[config.mk]
export PLATFORM = ihp-sg13g2
export DESIGN_NAME = vga_sync_gen_flat
export DESIGN_NICKNAME = d
export VERILOG_FILES = /design/src/rtl/vga_sync_gen_if.sv /design/src/rtl/vga_sync_gen.sv /design/src/flat_wrapper.sv
export SDC_FILE = /design/constraint.sdc
export NUM_CORES = 1
export LEC_CHECK = 0
export ABC_CLOCK_PERIOD_IN_PS = 1500
export BUFFER_PORTS_ARGS = -buffer_cell sg13g2_buf_2
export CAP_MARGIN = 20
export CORE_MARGIN = 35
export CORE_UTILIZATION = 54
export CTS_CLUSTER_SIZE = 6
export DETAILED_ROUTE_END_ITERATION = 8
export PLACE_DENSITY = 0.81
export REMOVE_ABC_BUFFERS = 1
export SYNTH_ARGS = -nofsm -noshare
export SYNTH_HDL_FRONTEND = slang
export SYNTH_SLANG_ARGS = --single-unit
[constraint.sdc]
create_clock -name clk -period 1.5 [get_ports clk]
set_clock_uncertainty 0.1 [all_clocks]
set_input_delay 0.45 -clock clk [delete_from_list [all_inputs] [get_ports clk]]
set_output_delay 0.45 -clock clk [all_outputs]
set_load 0.05 [all_outputs]
[src/rtl/vga_sync_gen_if.sv]
// Video timing bundle from vga_sync_gen: pixel strobe, position, syncs and frame markers.
// master drives the timing; slave is any downstream text/graphics consumer.
interface vga_sync_gen_if;
    logic       p_tick;
    logic [9:0] pixel_x;
    logic [9:0] pixel_y;
    logic       hsync;
    logic       vsync;
    logic       video_on;
    logic       frame_start;
    logic [7:0] frame_cnt;

    modport master (
        output p_tick, pixel_x, pixel_y, hsync, vsync, video_on, frame_start, frame_cnt
    );

    modport slave (
        input  p_tick, pixel_x, pixel_y, hsync, vsync, video_on, frame_start, frame_cnt
    );
endinterface

[src/rtl/vga_sync_gen.sv]
// VGA raster timing: clock divider, pixel/line counters and registered sync decode.
// Define VGA_SYNC_FRAME_CNT_EN to build the 8-bit frame counter; otherwise frame_cnt is tied to zero.
module vga_sync_gen #(
    parameter int CLK_DIV   = 4,
    parameter int H_DISPLAY = 640,
    parameter int H_FP      = 16,
    parameter int H_SYNC    = 96,
    parameter int H_BP      = 48,
    parameter int V_DISPLAY = 480,
    parameter int V_FP      = 10,
    parameter int V_SYNC    = 2,
    parameter int V_BP      = 33
) (
    input  logic          clk,
    input  logic          rst,
    vga_sync_gen_if.master vga
);

    localparam int H_TOTAL = H_DISPLAY + H_FP + H_SYNC + H_BP;
    localparam int V_TOTAL = V_DISPLAY + V_FP + V_SYNC + V_BP;
    localparam int DIV_W   = (CLK_DIV > 1) ? $clog2(CLK_DIV) : 1;

    localparam logic [DIV_W-1:0] DIV_MAX  = DIV_W'(CLK_DIV - 1);
    localparam logic [9:0]       H_MAX    = 10'(H_TOTAL - 1);
    localparam logic [9:0]       V_MAX    = 10'(V_TOTAL - 1);
    localparam logic [9:0]       H_VIS    = 10'(H_DISPLAY);
    localparam logic [9:0]       V_VIS    = 10'(V_DISPLAY);
    localparam logic [9:0]       HS_START = 10'(H_DISPLAY + H_FP);
    localparam logic [9:0]       HS_END   = 10'(H_DISPLAY + H_FP + H_SYNC - 1);
    localparam logic [9:0]       VS_START = 10'(V_DISPLAY + V_FP);
    localparam logic [9:0]       VS_END   = 10'(V_DISPLAY + V_FP + V_SYNC - 1);

    logic [DIV_W-1:0] div_q;
    logic [9:0]       x_q, y_q;
    logic [9:0]       x_nxt, y_nxt;
    logic             hsync_q, vsync_q, video_q, fstart_q;
    logic             p_tick, h_wrap, frame_wrap;

    assign p_tick = (div_q == DIV_MAX);

    // Next raster position; only taken on a pixel tick.
    always_comb begin
        h_wrap     = (x_q == H_MAX);
        frame_wrap = h_wrap && (y_q == V_MAX);
        x_nxt      = h_wrap ? 10'd0 : x_q + 10'd1;
        y_nxt      = y_q;
        if (h_wrap) begin
            y_nxt = (y_q == V_MAX) ? 10'd0 : y_q + 10'd1;
        end
    end

    // Syncs and blanking decode x_nxt/y_nxt so they move together with the counters.
    always_ff @(posedge clk or negedge rst) begin
        if (!rst) begin
            div_q    <= '0;
            x_q      <= 10'd0;
            y_q      <= 10'd0;
            hsync_q  <= 1'b1;
            vsync_q  <= 1'b1;
            video_q  <= 1'b0;
            fstart_q <= 1'b0;
        end else begin
            div_q    <= p_tick ? '0 : div_q + 1'b1;
            fstart_q <= p_tick && frame_wrap;
            if (p_tick) begin
                x_q     <= x_nxt;
                y_q     <= y_nxt;
                hsync_q <= !((x_nxt >= HS_START) && (x_nxt <= HS_END));
                vsync_q <= !((y_nxt >= VS_START) && (y_nxt <= VS_END));
                video_q <= (x_nxt < H_VIS) && (y_nxt < V_VIS);
            end
        end
    end

`ifdef VGA_SYNC_FRAME_CNT_EN
    logic [7:0] fcnt_q;

    always_ff @(posedge clk or negedge rst) begin
        if (!rst) begin
            fcnt_q <= 8'd0;
        end else if (p_tick && frame_wrap) begin
            fcnt_q <= fcnt_q + 8'd1;
        end
    end

    assign vga.frame_cnt = fcnt_q;
`else
    assign vga.frame_cnt = 8'h00;
`endif

    assign vga.p_tick      = p_tick;
    assign vga.pixel_x     = x_q;
    assign vga.pixel_y     = y_q;
    assign vga.hsync       = hsync_q;
    assign vga.vsync       = vsync_q;
    assign vga.video_on    = video_q;
    assign vga.frame_start = fstart_q;

endmodule

[src/flat_wrapper.sv]
// flat-port wrapper written by rule: the top's interface ports become plain ports
module vga_sync_gen_flat 
#(
    parameter int CLK_DIV   = 4,
    parameter int H_DISPLAY = 640,
    parameter int H_FP      = 16,
    parameter int H_SYNC    = 96,
    parameter int H_BP      = 48,
    parameter int V_DISPLAY = 480,
    parameter int V_FP      = 10,
    parameter int V_SYNC    = 2,
    parameter int V_BP      = 33
)
  (clk, rst, vga_p_tick, vga_pixel_x, vga_pixel_y, vga_hsync, vga_vsync, vga_video_on, vga_frame_start, vga_frame_cnt);
  vga_sync_gen_if vga_i ();
  input  logic clk;
  input  logic rst;
  output wire logic [$bits(vga_i.p_tick)-1:0] vga_p_tick;
  output wire logic [$bits(vga_i.pixel_x)-1:0] vga_pixel_x;
  output wire logic [$bits(vga_i.pixel_y)-1:0] vga_pixel_y;
  output wire logic [$bits(vga_i.hsync)-1:0] vga_hsync;
  output wire logic [$bits(vga_i.vsync)-1:0] vga_vsync;
  output wire logic [$bits(vga_i.video_on)-1:0] vga_video_on;
  output wire logic [$bits(vga_i.frame_start)-1:0] vga_frame_start;
  output wire logic [$bits(vga_i.frame_cnt)-1:0] vga_frame_cnt;
  assign vga_p_tick = vga_i.p_tick;
  assign vga_pixel_x = vga_i.pixel_x;
  assign vga_pixel_y = vga_i.pixel_y;
  assign vga_hsync = vga_i.hsync;
  assign vga_vsync = vga_i.vsync;
  assign vga_video_on = vga_i.video_on;
  assign vga_frame_start = vga_i.frame_start;
  assign vga_frame_cnt = vga_i.frame_cnt;
  vga_sync_gen #(.CLK_DIV(CLK_DIV), .H_DISPLAY(H_DISPLAY), .H_FP(H_FP), .H_SYNC(H_SYNC), .H_BP(H_BP), .V_DISPLAY(V_DISPLAY), .V_FP(V_FP), .V_SYNC(V_SYNC), .V_BP(V_BP)) u_core (.clk(clk), .rst(rst), .vga(vga_i));
endmodule
======== After elaboration in Yosys (flattened, before gate mapping) ========
Cells that the tools add are included.
storage, ports and cells
  register bits ........................... 26
operators by class
  add/sub/neg operators ................... 3
  order comparisons ....................... 6
  eq/ne operators ......................... 3
  mux-type cells .......................... 4
  reduce and logical (&&, ||, !) cells .... 7
operators with widths
  operator                                                                           count
  10-bit two-way mux                                                                 3
  10-bit by 1-bit adder with 10-bit output, second input constant                    2
  10-bit equality test, second input constant                                        2
  10-bit >= comparator, second input constant                                        1
  10-bit by 9-bit >= comparator with 1-bit output, second input constant             1
  10-bit less-or-equal comparator, second input constant                             1
  10-bit by 9-bit less-or-equal comparator with 1-bit output, second input constant  1
  10-bit less-than comparator, second input constant                                 1
  10-bit by 9-bit less-than comparator with 1-bit output, second input constant      1
  1-bit logical AND                                                                  5
  2-bit by 1-bit adder with 2-bit output, second input constant                      1
  2-bit equality test, second input constant                                         1
  1-bit logical NOT                                                                  2
  2-bit two-way mux                                                                  1

======== Longest topological paths before layout ========
  word-level depth ........................ 6
  mapped depth ............................ 8
  mapped depth without buffers ............ 6

======== Least setup slack after synthesis ========
OpenSTA, ideal clock, no wires.
  path kind ............................... reg-to-reg
  from .................................... register u_core.x_q[0] (netlist: u_core.vga.pixel_x[0])
  to ...................................... register u_core.y_q[8] (netlist: u_core.vga.pixel_y[8])
  arrival ................................. 1.316 ns
  data required time ...................... 1.270 ns
  setup slack ............................. -0.047 ns
  cell stages (with the launch flop) ...... 6
  cell sequence ........................... dfrbpq_1 -> nand4_1 -> or4_1 -> nor3_2 -> and4_1 -> xor2_1
between the ends
  cells in the longest elaborated chain, start to end .. 2
RTL lines
  item                    RTL line            text
  from (decl)             vga_sync_gen.sv:34  logic [9:0] x_q, y_q;
  from (signal assigned)  vga_sync_gen.sv:66  x_q <= x_nxt;
  10-bit equality test    vga_sync_gen.sv:43  h_wrap = (x_q == H_MAX);
  10-bit two-way mux      vga_sync_gen.sv:47  if (h_wrap) begin
  to (signal assigned)    vga_sync_gen.sv:67  y_q <= y_nxt;
  to (decl)               vga_sync_gen.sv:34
Every way passes these cells.
A chain may end at the register's enable or synchronous reset.

======== Worst setup path in the final report ========
  from .................................... register u_core.y_q[1] (netlist: u_core.vga.pixel_y[1])
  to ...................................... register u_core.vsync_q (netlist: u_core.vga.vsync)
between the ends
  cells in the longest elaborated chain, start to end .. 6
RTL lines
  item                                                                                                                           RTL line            text
  10-bit by 1-bit adder with 10-bit output or 10-bit equality test (tied branches)                                               vga_sync_gen.sv:48  y_nxt = (y_q == V_MAX) ? 10'd0 : y_q + 10'd1;
  10-bit two-way mux                                                                                                             vga_sync_gen.sv:48
  10-bit two-way mux *                                                                                                           vga_sync_gen.sv:47
  10-bit by 9-bit >= comparator with 1-bit output or 10-bit by 9-bit less-or-equal comparator with 1-bit output (tied branches)  vga_sync_gen.sv:69  vsync_q <= !((y_nxt >= VS_START) && (y_nxt <= VS_END));
  1-bit logical AND *                                                                                                            vga_sync_gen.sv:69
  1-bit logical NOT *                                                                                                            vga_sync_gen.sv:69
  to (signal assigned)                                                                                                           vga_sync_gen.sv:69
  to (decl)                                                                                                                      vga_sync_gen.sv:36  logic hsync_q, vsync_q, video_q, fstart_q;
Mark *: on every way between the ends. The rest lies on a longest branch, timed or not.

==> flow_summary.ini <==
[yosys]
yosys_warnings = 1
synth_comb_area_leader = simple AND/OR/NAND/NOR gates
synth_area_leaders = dfrbpq_1 51%, xnor2_1 7.5%, o21ai_1 5.4%
synthMuxAreaShare_pct = 0.725
synth_top_cell_area_share_pct = 50.9
synth-compound-area-share_pct = 8.26
ys_seq_area_share_pct = 50.9
ys_seq_elements = 26
syn_avg_cell_area_um2 = 16.6
synth.largest_area_cell = dfrbpq_1
ys_types = 29
netlist_area_mm2 = 0.00250
synth_xor_xnor_area_share_pct = 9.28
syn_inst = 151
synth_simple_gate_area_share_pct = 25.8
ys.flop_type = dfrbpq_1

[grt]
antenna_found_initial = 0
grt-ovfl-total = 0
grt_pass1_vias = 1161
grt_max_degree = 9
grt_pass1_wl_um = 7840
gr-usage-all-layers_pct = 3.64

[setup_path]
timing.rr.start = u_core.vga.pixel_y[1]
arrival_ns = 1.40
cp_cell_sequence = or4_1 > nor4_2 > nor2_1 > o21ai_1 > and3_1 > a21o_1
cpPeakStageDelay_ns = 0.28
path_class = flip-flop to flip-flop
worstReg2RegEnd = u_core.vga.vsync
critPathTopFamily = simple AND/OR/NAND/NOR gates
path_buf_inv = 0
cp_slowest_cell = or4_1
path_max_fanout = 7
required_ns = 1.50
reg2regPathDepth = 6
end_kind = flip-flop
reg2reg_slack_ns = 0.11
start_kind = flip-flop

[sta]
period_share_pct = 92.8
rsz0062_at_grt = no
setup_violations = 0
fmax_mhz = 718
maxSlewViolCount = 0
min_period_ns = 1.39
totalNegativeSetupSlack_ns = 0
slew_headroom_pct = 91.8
tightest_slew_ns = 0.205
hold_viol_final = 0
fanout_violations = 0

[place]
gp_congestion = 0.504
port_buffers = 26
dpl.hpwl_um = 4160
dpl-instance-area_mm2 = 0.00282

[final_layout]
fin_area_mm2 = 0.00293
n_antenna_cell = 0
nNetsFinal = 204
layout-drive-gt1-share_pct = 19.3
post-route-util_pct = 67.4
fill_cells = 218
area_delta_synth_final_pct = 17.2

[floorplanning]
io_pins = 35
fp.coreArea_mm2 = 0.00435
nWellTaps = 0
die_w_um = 138
dieArea_mm2 = 0.0191
num_rows = 17
start_util_pct = 57.5
fp.dieH_um = 138

[min_path]
hold_depth = 1
min_path_type = flip-flop to flip-flop
hold_end = u_core.div_q[0]
hold_start = u_core.div_q[0]

[drt]
first_pass_iters = 4
wl_metal4_um = 144
drc = 0
highest_layer = Metal4
drt_iter0_markers = 82
drt-metal2-wl_um = 2870
ant_nets = 0
vias = 1214
viasPerCell = 6.01
dr_wl_metal3_um = 2250
wl_um = 5270
wl_per_cell_um = 26.1

[status]
outcome = complete, no violations

[pwr]
leakage_nw = 100
switching_share_pct = 15.0
pwr-share-seq_pct = 78.6
p_sw_w = 0.000174
power.internal_w = 0.000986
clock_power_share_pct = 18.5
ir_worst_vdd_mv = 3.56
combPwrFrac_pct = 2.9
p_per_area_mw_per_mm2 = 396

[clock_tree]
clk_latency_ns = 0.21
tritoncts = done
clk_path_buf_depth = 2
cts.reportedPaths.clkPinSlew_ns = 0.08
clockRootBuffer = buf_2
htreeDepth = 2
clkSinkCount = 26
hold_buffers = 0
cts_buffers = 5

[job]
maxCapViolCount = 0
[routing by layer]
| layer | vias to the layer above | global-route usage [%] |
|---|---|---|
| Metal5 | - | 0 |
| Metal4 | 0 | 0 |
| Metal3 | 31 | 5.65 |
| Metal2 | 554 | 9.32 |
| Metal1 | 629 | - |
[cells by family (layout without fill, tap and decap cells)]
logic type | after synthesis | count (layout)
flip-flops | 26 | 26
AND/OR/NAND/NOR | 67 | 67
AO/OA/AOI/OAI | 22 | 22
other | 1 | 8
multiplexers | 1 | 1
buffers and inverters | 18 | 62
XOR/XNOR | 16 | 16
[final cells by class]
| cell class | instances | area [µm²] | share of cell area (%) |
|---|---|---|---|
| Clock buffer | 5 | 45.4 | 1.55 |
| Clock inverter | 2 | 10.9 | 0.371 |
| Inverter | 8 | 43.5 | 1.49 |
| Multi-Input combinational cell | 106 | 1110 | 37.7 |
| Sequential cell | 26 | 1280 | 43.6 |
| Tie cell | 8 | 58.1 | 1.98 |
| Timing Repair Buffer | 47 | 388 | 13.2 |
[sequential cells by signal (all words and copies together) (netlist names)]
name                    flops
u_core.div_q                2
u_core.vga.frame_start      1
u_core.vga.hsync            1
u_core.vga.pixel_x         10
u_core.vga.pixel_y         10
u_core.vga.video_on         1
u_core.vga.vsync            1
[power groups by stage]
stage | clock [W] | sequential (W) | combinational, W
after floorplan | 0 | 0.000933 | 0.0000192
after global placement | 0 | 0.000932 | 0.0000313
after detailed placement | 0 | 0.000932 | 0.0000314
after CTS | 0.000220 | 0.000911 | 0.0000315
after global routing | 0.000242 | 0.000909 | 0.0000355
final | 0.000215 | 0.000912 | 0.0000331
[layout by cell type (no fill, tap or decap), drive strengths merged]
cell    count
xor2        3
a22oi       2
or3         1
nand2b      4
o21ai      15
inv        10
buf        52
and3        2
nor2       17
nor3        3
a21o        1
nor4        2
nand3b      1
and4        4
a21oi       4
or4         2
dfrbpq     26
or2         1
tielo       8
nor2b       2
nand3      10
xnor2      13
nand4       6
mux2        1
nand2      12
[through the flow]
step	std cells	total power, W	hold slack (ns)	setup slack [ns]
floorplan	148	0.000952	0.158	-0.0465
detailed placement	189	0.000963	0.172	0.0902
CTS	196	0.00116	0.193	0.0607
global route	202	0.00119	0.218	0.00593
finish	202	0.00116	0.190	0.108
global placement	189	0.000963	0.167	0.128
[worst max path at each step]
stage	startpoint	cells after the start	slack, ns	end
2_1_floorplan	u_core.vga.pixel_x[0]	5	-0.05	u_core.vga.pixel_y[8]
3_3_place_gp	u_core.vga.pixel_y[1]	6	0.13	u_core.vga.vsync
3_5_place_dp	u_core.vga.pixel_y[1]	6	0.09	u_core.vga.vsync
4_1_cts	u_core.vga.pixel_x[0]	5	0.06	u_core.vga.pixel_y[8]
5_1_grt	u_core.vga.pixel_x[3]	7	0.006	u_core.vga.vsync
6_report	u_core.vga.pixel_y[1]	6	0.11	u_core.vga.vsync
[Yosys cell counts, types with 2 or more instances]
| master | count |
|---|---|
| and3_1 | 2 |
| nor3_2 | 2 |
| inv_1 | 8 |
| buf_1 | 9 |
| nor2b_1 | 2 |
| nor2_1 | 17 |
| xor2_1 | 3 |
| nand2_1 | 11 |
| nand3_1 | 10 |
| xnor2_1 | 13 |
| o21ai_1 | 15 |
| dfrbpq_1 | 26 |
| nand2b_1 | 4 |
| nand4_1 | 6 |
| a22oi_1 | 2 |
| and4_1 | 4 |
| or4_1 | 2 |
| a21oi_1 | 4 |
[what timing repair did]
action | 4_1_cts | 5_1_grt
setup buffers | 0 | 6
setup endpoints to repair | 0 | 3
gates resized for setup | 0 | 4
(Power assumes the default switching activity.)
